**src/rtl/hazard_scoreboard.sv**
```systemverilog
// Decode-stage hazard scoreboard: one countdown per architectural register holding
// the cycles left until its pending result can be forwarded; stalls decode on a live source.
module hazard_scoreboard #(
    parameter int REG_ADDR_W = 3,
    parameter int LAT_W      = 2,
    parameter int ZERO_REG   = 0,
    parameter int PERF_W     = 16,
    localparam int NUM_REGS  = 2 ** REG_ADDR_W
) (
    input  logic                  clk,
    input  logic                  rst,
    input  logic                  id_valid,
    input  logic                  id_use_rs1,
    input  logic                  id_use_rs2,
    input  logic [REG_ADDR_W-1:0] id_rs1,
    input  logic [REG_ADDR_W-1:0] id_rs2,
    input  logic                  id_wr_en,
    input  logic [REG_ADDR_W-1:0] id_rd,
    input  logic [LAT_W-1:0]      id_lat,
    output logic                  stallD,
    output logic [NUM_REGS-1:0]   pending,
    output logic [PERF_W-1:0]     stall_count
);

    logic [LAT_W-1:0]    cnt_q [NUM_REGS];
    logic [LAT_W-1:0]    cnt_d [NUM_REGS];
    logic [PERF_W-1:0]   stall_cnt_q;
    logic [PERF_W-1:0]   stall_cnt_d;
    logic [NUM_REGS-1:0] pend;
    logic                rs1_hit;
    logic                rs2_hit;
    logic                rd_writable;
    logic                stall;
    logic                issue;

    // A hardwired register 0 is masked here, so index 0 can neither stall nor read pending.
    always_comb begin
        pend = '0;
        for (int r = 0; r < NUM_REGS; r++) begin
            pend[r] = (cnt_q[r] != '0);
        end
        if (ZERO_REG != 0) begin
            pend[0] = 1'b0;
        end
    end

    always_comb begin
        rs1_hit     = id_use_rs1 & pend[id_rs1];
        rs2_hit     = id_use_rs2 & pend[id_rs2];
        stall       = id_valid & (rs1_hit | rs2_hit);
        rd_writable = (ZERO_REG == 0) || (id_rd != '0);
        issue       = id_valid & ~stall & id_wr_en & rd_writable;
    end

    // Issue re-arms the destination ahead of the decrement, so a WAW takes the younger latency.
    always_comb begin
        for (int r = 0; r < NUM_REGS; r++) begin
            cnt_d[r] = cnt_q[r];
            if (issue && (id_rd == REG_ADDR_W'(r))) begin
                cnt_d[r] = id_lat;
            end else if (cnt_q[r] != '0) begin
                cnt_d[r] = cnt_q[r] - LAT_W'(1);
            end
        end
    end

    always_comb begin
        stall_cnt_d = stall_cnt_q;
        if (stall && !(&stall_cnt_q)) begin
            stall_cnt_d = stall_cnt_q + PERF_W'(1);
        end
    end

    always_ff @(posedge clk or posedge rst) begin
        if (rst) begin
            for (int r = 0; r < NUM_REGS; r++) begin
                cnt_q[r] <= '0;
            end
            stall_cnt_q <= '0;
        end else begin
            for (int r = 0; r < NUM_REGS; r++) begin
                cnt_q[r] <= cnt_d[r];
            end
            stall_cnt_q <= stall_cnt_d;
        end
    end

    assign stallD      = stall;
    assign pending     = pend;
    assign stall_count = stall_cnt_q;

endmodule

```
**config.mk**
```make
export PLATFORM = asap7
export DESIGN_NAME = hazard_scoreboard
export DESIGN_NICKNAME = d
export VERILOG_FILES = /design/src/rtl/hazard_scoreboard.sv
export SDC_FILE = /design/constraint.sdc
export NUM_CORES = 1
export LEC_CHECK = 0
export BUFFER_PORTS_ARGS = -buffer_cell BUFx2_ASAP7_75t_R
export CORE_ASPECT_RATIO = 1.25
export CORE_MARGIN = 1
export CORE_UTILIZATION = 50
export CORNER = BC
export CTS_CLUSTER_DIAMETER = 50
export CTS_CLUSTER_SIZE = 40
export DETAILED_ROUTE_END_ITERATION = 16
export PLACE_DENSITY = 0.89
export SLEW_MARGIN = 20
export SYNTH_ARGS = -nofsm -noshare
export SYNTH_HDL_FRONTEND = slang
export SYNTH_SLANG_ARGS = --single-unit
```
**constraint.sdc**
```tcl
# times in ps, capacitances in fF
create_clock -name clk -period 235 [get_ports clk]
set_clock_uncertainty 20 [all_clocks]
set_input_delay 23.5 -clock clk [delete_from_list [all_inputs] [get_ports clk]]
set_output_delay 23.5 -clock clk [all_outputs]
set_load 1 [all_outputs]
```
Yosys cells after proc, flatten, opt, wreduce, memory -nomap -nowiden
Index checks and enable logic that the tools add are counted.
Widths: inputs -> output; s select.
Storage, ports and cells
  register bits after elaboration: 32
  logic and storage cells: 82
  input port bits: 17
  output and inout port bits: 25
Cells by class
  mux-type cells: 20
  reduce and logical (&&, ||, !) cells: 28
  magnitude comparators: 2
  $add $sub $neg: 9
  bitwise operators: 7
  equality and inequality tests: 7
Operator list (number)
  $mux 2: 16
  $reduce_bool 2->1: 16
  $add 16x1->16 const B: 1
  $reduce_and 16->1: 1
  $sub 2x1->2 const B: 8
  $eq 3x3->1 const B: 4
  $logic_and 1x1->1: 9
  $lt 3x4->1 const B: 2
  $bmux 1 s3: 2
  $eq 3x2->1 const B: 2
  $and 1x1->1: 5
  $eq 3x1->1 const B: 1
  $logic_not 3->1: 1
  $mux 1: 2
  $logic_not 1->1: 1
  $not 1->1: 1
  $or 1x1->1: 1

Logic depth before layout (Yosys ltp)
Gate-level depths: netlist of run 1.
  depth in word-level cells: 11
  gate-level depth with buffers: 9
  mapped depth without buffers: 7

Least setup slack after synthesis of run 1
No wires, ideal clock.
  path kind: register -> register
  start point: register stall_cnt_q[1] (netlist: stall_count[1])
  end point: register stall_cnt_q[4] (netlist: stall_count[4])
  setup slack: -11.6 ps
  data required time: 199.6 ps
  period minus slack after synthesis: 246.6 ps
  stages on the path, launching flop included: 9
  path buffers: 1
  arrival time: 211.2 ps
  setup time: 15.4 ps
  cell sequence: DFFASRHQNx1 -> OR4x1 -> NOR3x1 -> AND3x2 -> INVx2 -> OR3x1 -> BUFx3 -> AND4x1 -> XNOR2x1
On the way
  cells in the longest elaborated chain, start to end: 3
  elaborated cells between the ends (all ways): 4
  those cells by class: add/sub (1); reduce/logical (3)
Ends and longest elaborated chain
  from (decl): line 27  | logic [PERF_W-1:0] stall_cnt_q;
  from (signal assigned): line 84  | stall_cnt_q <= stall_cnt_d;
  branches (longest 3 deep; another with $add 16x1->16)
Several ways; the timed one is not identified.
A chain may end at the register's enable or synchronous reset.

Final worst setup path of run 1
  start point: register cnt_q[1] (netlist name)
  end point: output stallD
On the way
  cells in the longest elaborated chain, start to end: 6
  elaborated cells between the ends (all ways): 9
  those cells by class: mux (4); bitwise (4); reduce/logical (1)
Ends and longest elaborated chain
  from (decl): line 25  | logic [LAT_W-1:0] cnt_q [NUM_REGS];
  from (signal, indexed assignment): line 82  | cnt_q[r] <= cnt_d[r];
  $reduce_bool 2->1 *: line 40  | pend[r] = (cnt_q[r] != '0);
  $bmux 1 s3, on equally long branches: line 48, 49
  $mux 1, on equally long branches: line 48, 49
  $and 1x1->1, on equally long branches: line 48, 49
  $or 1x1->1 *: line 50  | stall = id_valid & (rs1_hit | rs2_hit);
  $and 1x1->1 *: line 50
  to (decl): line 20  | output logic stallD,
Mark *: on every way between the ends. The rest lies on a longest branch, timed or not. The select of a mux whose other input is x is not followed.

==> out/metrics.cfg, run 1 <==
[run_status]
status=complete, but fails checks
violations=setup timing

[routing]
via_per_inst=6.00
drc=0
m3_length_um=351
drtIter0Drc=30
wl_m4_um=77
antenna_left=0
wl_um=640
drt_pass1_iterations=3
wl_per_cell_um=1.57
wl_m2_um=190
vias=2450

[global_routing]
grt_pass1_wl_um=1020
grt_usage_pct=8.55
grt_max_degree=22
gr-total-overflow=0
grt_pass1_vias=2381

[place]
port_buffers=41
dp_hpwl_um=463
dp_slack_ps=-6.02
gp_congestion=0.522

[yosys]
synth_seq_area_share_pct=39.7
synthTopCellsByArea=DFFASRHQNx1 (40%), AND4x1 (6.3%), INVx1 (6.3%)
synth.distinct_cells=31
synth_common_cells=INVx1 (44), DFFASRHQNx1 (32), AND4x1 (19), NAND2x1 (13)
ys.flop_type=DFFASRHQNx1
async_flop_share_pct=100
yosysTopAreaCell=DFFASRHQNx1
yosysTopAreaCellShare_pct=39.7
syn_area_per_cell_sq_um=0.133
syn-cell-area_sq_um=30.6
yosysMostFrequentCell=INVx1
ys_ff_latch=32
yosysWarnings=1
syn_inst=229

[pwr]
leakage_nw=27.1
cellPowerDensity_mw_per_mm2=8770
vdd_ir_drop_max_mv=2.14

[critical_path]
crit_path_start_kind=flop
critPathRequiredTime_ps=192
crit_chain=NAND3x1 -> OA211x2 -> OA211x2 -> AO21x2 -> OR2x6 -> AND2x4 -> BUFx6f
end_kind=output port
cp_data_arrival_time_ps=216
crit_type=reg2out
cp_slowest_cell=DFFASRHQNx1
path_max_fanout=4
cpPeakStageDelay_ps=56
cp_common_cell=OA211x2

[hold_path]
hold_path_class=in2reg

[timing]
slew_viol_final=0
hold_viol=0
setup_viol=33
fin_crit_sh_pct=110
tightest_slew_ps=101
max_slew_margin_pct=68.6
setup_slack_ps=-24.6
final.min_clock_period_ps=260
hold_slack_ps=5.10
fmax_mhz=3850
rsz0062_at_grt=yes

[floorplanning]
core_area_sq_um=60.2
start_util_pct=50.8
io_pins=42
dieWidth_um=8.99
rows=32
die_area_sq_um=96.6
die_height_um=10.7

[cts]
numCtsBuffers=5
cts.sinks=32
root_buffer=BUFx2
h-tree-depth=2
cts.path.max_buffers=2
insertion_delay_ps=37
cts_tree=done
path_clk_slew_ps=22

[layout]
syn_to_final_growth_pct=33.7
fillerInstances=322
drive_above_1_share_pct=39.8
fin_nets=360
n_antenna_cell=0

[job]
drv_cap=0

-- power by group --
| part | total [W] | switching (W) | internal, W |
|---|---|---|---|
| Clock | 0.000125 | 0.0000663 | 0.0000584 |
| Sequential | 0.000147 | 0.00000133 | 0.000145 |
| Combinational | 0.0000870 | 0.0000476 | 0.0000393 |
| Total | 0.000358 | 0.000115 | 0.000243 |
-- critical path, delay by kind of cell, from the launching register on --
| kind | cells | cell delay, ps |
|---|---|---|
| buffers and inverters | 1 | 11 |
| AND/OR/NAND/NOR | 3 | 42 |
| flip-flops | 1 | 56 |
| AO/OA/AOI/OAI | 3 | 69 |
-- state kept, by name, summed over array words and instances (netlist names) --
name / flops
stall_count: 16
cnt_q: 16
-- area by class of cell --
cell class / instances / area, sq um / share of cell area (%)
Multi-Input combinational cell: 142 / 15.7 / 38.5
Timing Repair Buffer: 85 / 7.04 / 17.2
Tie cell: 32 / 1.40 / 3.42
Clock buffer: 8 / 0.685 / 1.68
Inverter: 45 / 2.00 / 4.89
Sequential cell: 32 / 12.1 / 29.7
Tap cell: 64 / 1.87 / 4.57
-- final timing paths --
path | cells after the start | to | startpoint | slack, ps
setup / recovery | 7 | stallD | cnt_q[1]$_DFFE_PP0P_ | -25
min in group asynchronous | 4 | stall_count[9]$_DFFE_PP0P_ | rst | 10
max in group asynchronous | 5 | cnt_q[6]$_DFFE_PP0P_ | rst | 123
hold reg to reg | 1 | stall_count[15]$_DFFE_PP0P_ | stall_count[15]$_DFFE_PP0P_ | 22
hold / removal | 3 | stall_count[0]$_DFFE_PP0P_ | id_valid | 5
setup reg to reg | 8 | stall_count[12]$_DFFE_PP0P_ | cnt_q[1]$_DFFE_PP0P_ | -22
-- layout by cell type (no fill, tap or decap), types with 4 or more instances in the layout --
cell type    instances
AO21x1               8
BUFx3               32
OA211x2             12
NAND2x1             13
BUFx6f               4
AO21x2              10
INVx1               44
AND5x1               5
AND4x1              19
AND2x2               7
TIEHIx1             32
BUFx2               54
XNOR2x1             10
XNOR2x2              4
AND3x1              11
NOR2x1              11
OR3x1                8
OR5x1                4
DFFASRHQNx1         32
-- metal layers --
layer / track usage (%) / share of wire (%)
M7: 0 / 0
M6: 0 / 0
M5: 2.81 / 3.1
M4: 3.06 / 12
M3: 20.0 / 55
M2: 15.4 / 30
-- kinds of logic after synthesis --
family	after synthesis	share of synthesized area, %
AND/OR/NAND/NOR	90	28.7
buffers and inverters	56	10.8
AO/OA/AOI/OAI	36	12.8
flip-flops	32	39.7
XOR/XNOR	14	7.82
other	1	0.143
-- through the flow --
step | utilization, % | cell area, sq um | TNS, ps | std cells | total power [W]
floorplan | - | 32.0 | -84.0 | 260 | 0.000205
global placement | 63.9 | 38.5 | -34.4 | 386 | 0.000221
detailed placement | 63.9 | 38.5 | -89.5 | 386 | 0.000222
CTS | 67.7 | 40.8 | -480 | 408 | 0.000358
global route | 67.9 | 40.9 | -649 | 408 | 0.000370
finish | 67.9 | 40.9 | -523 | 408 | 0.000358
-- what timing repair did --
action	4_1_cts	5_1_grt
endpoints found under the hold margin	31	0
endpoints found under the setup margin	31	33
pin swaps	9	3
gates cloned	2	0
setup buffers	5	0
gates resized for setup	12	1
hold buffers	7	0
(Power assumes the default switching activity.)
==> inputs of run 2 (changes only) <==
--- a/config.mk
+++ b/config.mk
@@ -6,14 +6,14 @@
 export NUM_CORES = 1
 export LEC_CHECK = 0
 export BUFFER_PORTS_ARGS = -buffer_cell BUFx2_ASAP7_75t_R
-export CORE_ASPECT_RATIO = 1.25
+export CORE_ASPECT_RATIO = 0.6
 export CORE_MARGIN = 1
 export CORE_UTILIZATION = 50
 export CORNER = BC
 export CTS_CLUSTER_DIAMETER = 50
 export CTS_CLUSTER_SIZE = 40
 export DETAILED_ROUTE_END_ITERATION = 16
-export PLACE_DENSITY = 0.89
+export PLACE_DENSITY = 0.86
 export SLEW_MARGIN = 20
 export SYNTH_ARGS = -nofsm -noshare
 export SYNTH_HDL_FRONTEND = slang
==> constraint.sdc (replaced) <==
# times in ps, capacitances in fF
create_clock -name clk -period 290 [get_ports clk]
set_clock_uncertainty 20 [all_clocks]
set_input_delay 29 -clock clk [delete_from_list [all_inputs] [get_ports clk]]
set_output_delay 29 -clock clk [all_outputs]
set_load 1 [all_outputs]
==> run 2 against run 1 <==
  * Global-route usage down 0.97 points
  * The flow now finishes without violations
  * Sequential power is 19% lower
  * Die area increased by 0.86%
  * Largest power group unchanged
  * Non-clock buffer count shrank 31
  * Critical endpoint is now stall_count[10]$_DFFE_PP0P_
==> out/metrics.cfg, run 2 (same netlist as run 1, synthesis figures left out) <==
[routing]
vias=2387  ; -2.6%
wl_um=604  ; -5.6%
wl_per_cell_um=1.70  ; +8.2%
antenna_left=0  ; unchanged
drtIter0Drc=61  ; +100%
via_per_inst=6.71  ; +12%
drt_pass1_iterations=4  ; +1
drc=0  ; unchanged

[layout]
regArea_sq_um=12.1  ; unchanged
fillerInstances=307  ; -4.7%
multiInputGateArea_sq_um=15.2  ; -3.3%
fin_nets=328  ; -8.9%
n_antenna_cell=0  ; unchanged
final_cells=356  ; -13%
final_common_cell=BUFx2
final_cell_mix=BUFx2 (50), INVx1 (44), DFFASRHQNx1 (32), TIEHIx1 (32), AND4x1 (19)
drive_above_1_share_pct=32.7  ; -7.1 points
syn_to_final_growth_pct=20.7

[global_routing]
gr-total-overflow=0  ; unchanged
grt_pass1_vias=2147  ; -9.8%
grt_usage_pct=7.58  ; -0.97 points
grt_max_degree=33  ; +50%
grt_pass1_wl_um=974  ; -4.7%

[critical_path]
cpPeakStageDelay_ps=54  ; -3 ps
cp_slowest_cell=DFFASRHQNx1
worst-path-buf-inv=1  ; unchanged
path_delay_family=simple AND/OR/NAND/NOR gates
critPathRequiredTime_ps=295  ; +104 ps
crit_type=reg2reg
cp_data_arrival_time_ps=287  ; +71 ps
path_max_fanout=14  ; +10
crit_chain=OR4x1 -> NOR3x1 -> AND3x2 -> INVx2 -> OR3x1 -> AND5x1 -> XNOR2x2
crit_path_start_kind=flop
end_kind=flop

[cts]
root_buffer=BUFx2
cts.sinks=32  ; unchanged
cts.path.max_buffers=2  ; unchanged
numCtsBuffers=5  ; unchanged
h-tree-depth=2  ; unchanged
cts_tree=done
path_clk_slew_ps=24  ; about the same
insertion_delay_ps=38  ; about the same

[place]
gp_congestion=0.535  ; +2.4%
dp_hpwl_um=457  ; -1.2%
port_buffers=41  ; unchanged
place_inst=338  ; -12%

[timing]
fmax_mhz=3540
rsz0062_at_grt=no
setup_viol=0  ; -100%
max_slew_margin_pct=73.7  ; +5.2 points
final.min_clock_period_ps=282
fin_crit_sh_pct=97.3
setup_tns_ps=0  ; +523 ps
hold_slack_ps=1.57  ; -3.52 ps
hold_viol=0  ; unchanged
tightest_slew_ps=84.0  ; -16.6 ps
slew_viol_final=0  ; unchanged

[pwr]
switching_share_pct=32.6  ; +0.43 points
cellPowerDensity_mw_per_mm2=7770  ; -11%
p_sw_w=0.0000934  ; -19%
clkPwrFrac_pct=40.1  ; +5.3 points
p_seq_share_pct=41.6  ; +0.6 points
leakage_nw=23.2  ; -14%
vdd_ir_drop_max_mv=3.27  ; +53%
comb_power_share_pct=18.3  ; -6.0 points
cellInternalPower_w=0.000193  ; -21%

[run_status]
status=completed

[floorplanning]
core_area_sq_um=59.7  ; -0.87%
start_util_pct=51.2  ; +0.45 points
die_height_um=8.06  ; -25%
die_area_sq_um=97.4  ; +0.86%
io_pins=42  ; unchanged
dieWidth_um=12.1  ; +34%
rows=22  ; -31%

[job]
drv_cap=0  ; unchanged

[hold_path]
hold_path_class=in2async

==> run 2: cell count changes in the layout (fill, tap and decap cells not counted), sizes merged <==
cell  previous run  this run
INV             45        46
NOR2            13        12
BUF             93        61
==> run 2: what timing repair did <==
item / 4_1_cts / 5_1_grt
setup endpoints to repair: 1 / 1
endpoints found under the hold margin: 41 / 0
hold buffers: 4 / 0
setup buffers: 2 / 3
cloned: 0 / 1
pin swaps: 0 / 1
resized for setup: 0 / 1
==> run 2: cell type report <==
type                            instances  area share (%)
Multi-Input combinational cell        141            41.3
Sequential cell                        32            32.9
Timing Repair Buffer                   54            11.0
Inverter                               45            5.38
Tie cell                               32            3.80
Tap cell                               44            3.48
Clock buffer                            7            1.94
Clock inverter                          1           0.198
==> run 2: worst paths after layout <==
| path | from | end | slack [ps] | cells after the start |
|---|---|---|---|---|
| worst max register to register | stall_count[3]$_DFFE_PP0P_ | stall_count[10]$_DFFE_PP0P_ | 8 | 7 |
| worst min register to register | stall_count[11]$_DFFE_PP0P_ | stall_count[11]$_DFFE_PP0P_ | 22 | 1 |
| worst min-delay path | rst | stall_count[5]$_DFFE_PP0P_ | 2 | 4 |
| min in group clk | id_lat[1] | cnt_q[11]$_DFFE_PP0P_ | 4 | 3 |
| worst max-delay path | stall_count[3]$_DFFE_PP0P_ | stall_count[10]$_DFFE_PP0P_ | 8 | 7 |
| max in group asynchronous | rst | stall_count[14]$_DFFE_PP0P_ | 222 | 4 |
==> run 2: metal layers <==
layer | GRT usage (%) | routed length [um] | vias to the layer above
M1 | - | - | 894
M2 | 19.2 | 237 | 1265
M3 | 13.3 | 272 | 199
M4 | 2.52 | 74 | 29
M5 | 2.36 | 20 | 0
M6 | 0 | 0 | 0
M7 | 0 | 0 | -
==> run 2: stage by stage <==
stage	cell area, sq um	setup WS (ps)	power, W	util [%]
after CTS	36.5	3.19	0.000285	61.1
final	36.9	7.89	0.000287	61.8
after global routing	36.9	1.14	0.000295	61.8
after floorplan	31.9	43.4	0.000166	-
after detailed placement	35.2	15.3	0.000172	59.0
after global placement	35.2	19.6	0.000172	59.0
==> run 2: power by group through the flow <==
| stage | Sequential [W] | Clock, W | Combinational, W |
|---|---|---|---|
| 6_report | 0.000119 | 0.000115 | 0.0000525 |
| 5_1_grt | 0.000119 | 0.000120 | 0.0000553 |
| 4_1_cts | 0.000119 | 0.000115 | 0.0000506 |
| 3_5_place_dp | 0.000123 | 0 | 0.0000490 |
| 3_3_place_gp | 0.000123 | 0 | 0.0000484 |
| 2_1_floorplan | 0.000123 | 0 | 0.0000433 |
==> run 2: worst register-to-register path, stage delays in order (launching register included) <==
cell,delay (ps)
DFFASRHQNx1,54
OR4x1,34
NOR3x1,22
AND3x2,32
INVx2,8
OR3x1,44
AND5x1,34
XNOR2x2,21
==> inputs of run 3 (changes only) <==
--- a/config.mk
+++ b/config.mk
@@ -5,7 +5,9 @@
 export SDC_FILE = /design/constraint.sdc
 export NUM_CORES = 1
 export LEC_CHECK = 0
+export ABC_AREA = 1
 export BUFFER_PORTS_ARGS = -buffer_cell BUFx2_ASAP7_75t_R
+export CAP_MARGIN = 20
 export CORE_ASPECT_RATIO = 0.6
 export CORE_MARGIN = 1
 export CORE_UTILIZATION = 50
@@ -13,7 +15,7 @@
 export CTS_CLUSTER_DIAMETER = 50
 export CTS_CLUSTER_SIZE = 40
 export DETAILED_ROUTE_END_ITERATION = 16
-export PLACE_DENSITY = 0.86
+export PLACE_DENSITY = 0.85
 export SLEW_MARGIN = 20
 export SYNTH_ARGS = -nofsm -noshare
 export SYNTH_HDL_FRONTEND = slang
==> run 3 against run 2 <==
  * Utilization rose by 0.42 points
  * Area after synthesis rose by 25%
  * Critical path type is now reg2out
  * Critical endpoint is now stallD
  * Count of clock-buffer cells in the layout did not move
  * Final cell count rose by 17%
==> out/metrics.cfg, run 3 <==
[floorplanning]
rows=24  ; +9.1%
core_area_sq_um=72.8  ; +22%
die_height_um=8.76  ; +8.8%
die_area_sq_um=116  ; +19%
io_pins=42  ; unchanged
dieWidth_um=13.3  ; +9.8%
start_util_pct=52.4  ; +1.1 points

[layout]
final_util_pct=62.2  ; +0.42 points
fin_nets=385  ; +17%
drive_above_1_share_pct=33.1  ; +0.37 points
final_cell_mix=OAI21x1 (46), BUFx2 (43), INVx1 (41)
final_cells=417  ; +17%
n_antenna_cell=0  ; unchanged
final_common_cell=OAI21x1
syn_to_final_growth_pct=18.8

[yosys]
syn-cell-area_sq_um=38.1  ; +25%
yosysTopAreaCellShare_pct=31.8  ; -7.9 points
synth.distinct_cells=20  ; -35%
yosysMostFrequentCell=OAI21x1
synthTopCellsByArea=DFFASRHQNx1 (32%), OAI21x1 (14%), NAND2x2 (11%)
ys_ff_latch=32  ; unchanged
yosysTopAreaCell=DFFASRHQNx1
synth_seq_area_share_pct=31.8  ; -7.9 points
async_flop_share_pct=100  ; unchanged
syn_inst=283  ; +24%
syn_area_per_cell_sq_um=0.135  ; +0.92%
synth_common_cells=OAI21x1 (46), INVx1 (41), DFFASRHQNx1 (32), NOR2x1 (32), NAND2x2 (30)
ys.flop_type=DFFASRHQNx1
yosysWarnings=1  ; unchanged

[pwr]
cellPowerDensity_mw_per_mm2=8960  ; +15%
leakage_nw=24.5  ; +5.4%
vdd_ir_drop_max_mv=4.62  ; +41%

[critical_path]
path_max_fanout=16  ; +2
crit_type=reg2out
crit_chain=NAND2x2 -> OAI21x1 -> NOR2x1 -> OAI21x1 -> NOR2x1 -> OAI21x1 -> BUFx6f -> INVx1 -> BUFx2
cpPeakStageDelay_ps=54  ; about the same
r2r_start=stall_count[1]$_DFFE_PP0P_
cp_common_cell=OAI21x1
critPathRequiredTime_ps=241  ; -54 ps
end_kind=output port
crit_path_start_kind=flop
r2r_cells=11  ; +4
cp_slowest_cell=DFFASRHQNx1
cp_data_arrival_time_ps=228  ; -59 ps
worstSetupStartpoint=cnt_q[5]$_DFFE_PP0P_

[global_routing]
grt_usage_pct=7.54  ; -0.037 points
grt_pass1_vias=2424  ; +13%
gr-total-overflow=0  ; unchanged
grt_pass1_wl_um=1130  ; +16%
grt_max_degree=20  ; -39%

[routing]
wl_m4_um=80  ; +8.1%
m3_length_um=316  ; +16%
drtIter0Drc=35  ; -43%
vias=2653  ; +11%
wl_per_cell_um=1.66  ; -2.0%
antenna_left=0  ; unchanged
via_per_inst=6.36  ; -5.1%
drc=0  ; unchanged
wl_um=693  ; +15%
wl_m2_um=272  ; +15%
drt_pass1_iterations=2  ; -2

[timing]
rsz0062_at_grt=no
slew_viol_final=0  ; unchanged
tightest_slew_ps=126  ; +41.9 ps
setup_viol=0  ; unchanged
hold_slack_ps=0.873  ; -0.701 ps
fmax_mhz=3600  ; +1.7%
hold_viol=0  ; unchanged
setup_tns_ps=0  ; unchanged
setup_slack_ps=12.6  ; +4.70 ps
final.min_clock_period_ps=277  ; -4.70 ps
max_slew_margin_pct=60.6  ; -13 points
fin_crit_sh_pct=95.7  ; -1.6 points

[cts]
root_buffer=BUFx4
numCtsBuffers=5  ; unchanged
path_clk_slew_ps=17  ; -7 ps
cts_tree=done
cts.path.max_buffers=2  ; unchanged
h-tree-depth=2  ; unchanged
insertion_delay_ps=41  ; +3 ps
cts.sinks=32  ; unchanged

[hold_path]
min_from=id_lat[1]
whs_path_depth=3
hold_path_class=in2reg

[place]
gp_congestion=0.561  ; +5.0%
port_buffers=41  ; unchanged
place_inst=403  ; +19%
dp_hpwl_um=561  ; +23%
dp_slack_ps=25.5  ; +10.1 ps

[run_status]
status=completed

[job]
drv_cap=0  ; unchanged

[run 3: changes by cell type in the layout (fill, tap and decap cells not counted), moves of 10 or more]
cell	previous run	this run
OAI21x1	2	46
NAND2x2	0	30
NOR2x1	12	32
AND4x1	19	3
NAND2x1	13	29
XOR2x2	0	15
NAND3x1	2	16
OA211x2	12	0
AO21x2	10	0
XNOR2x1	10	0
[run 3: final cells by class]
type	count	area, sq um
fill	383	27.5
multi-input combinational	197	23.1
sequential	32	12.1
timing repair buffer	54	4.29
inverter	46	2.11
tap	48	1.40
tie	32	1.40
clock buffer	7	0.758
clock inverter	1	0.0875
[run 3: report_power, final]
group / internal [W] / switching [W] / leakage (nW)
combinational: 0.0000622 / 0.0000862 / 20.6
sequential: 0.000119 / 0.0000157 / 3.27
clock: 0.0000631 / 0.0000598 / 0.641
total: 0.000244 / 0.000162 / 24.5
[run 3: final timing paths]
kind / slack (ps) / end
worst max-delay path: 13 / stallD
worst min-delay path: 0.9 / cnt_q[1]$_DFFE_PP0P_
worst max register to register: 21 / stall_count[9]$_DFFE_PP0P_
worst min register to register: 26 / stall_count[15]$_DFFE_PP0P_
max in group asynchronous: 175 / cnt_q[6]$_DFFE_PP0P_
min in group asynchronous: 7 / stall_count[4]$_DFFE_PP0P_
[run 3: worst max-delay path, delay by kind of cell (launching register included)]
| kind | cells | cell delay [ps] |
|---|---|---|
| buffers and inverters | 3 | 44 |
| AOI/OAI and AO/OA | 3 | 40 |
| and+or+nand+nor | 3 | 40 |
| DFF | 1 | 54 |
[run 3: metrics by stage]
step | area [sq um] | power, W
detailed placement | 43.9 | 0.000284
global placement | 43.9 | 0.000281
floorplan | 39.5 | 0.000251
finish | 45.3 | 0.000406
CTS | 45.0 | 0.000406
global route | 45.3 | 0.000418
[run 3: kinds of logic after synthesis]
logic type                after synthesis  synth area share, %
AOI/OAI and AO/OA                      48                 14.7
and+or+nand+nor                       134                 39.6
other                                   1                0.115
buffers and inverters                  53                 7.42
xor gates and xnor gates               15                 6.31
DFF                                    32                 31.8
[run 3: repair_timing]
| item | 4_1_cts | 5_1_grt |
|---|---|---|
| hold buffers | 1 | 0 |
| setup buffers | 2 | 3 |
| hold endpoints to repair | 18 | 0 |
| resized for setup | 1 | 2 |
| pin swaps | 0 | 1 |
| setup endpoints to repair | 1 | 1 |
[run 3: metal layers]
metal	vias up	global-route usage, %	share of wire (%)
M5	0	2.52	3.5
M3	159	13.3	46
M7	-	0	0
M4	28	2.14	12
M1	1016	-	-
M2	1450	18.9	39
M6	0	0	0
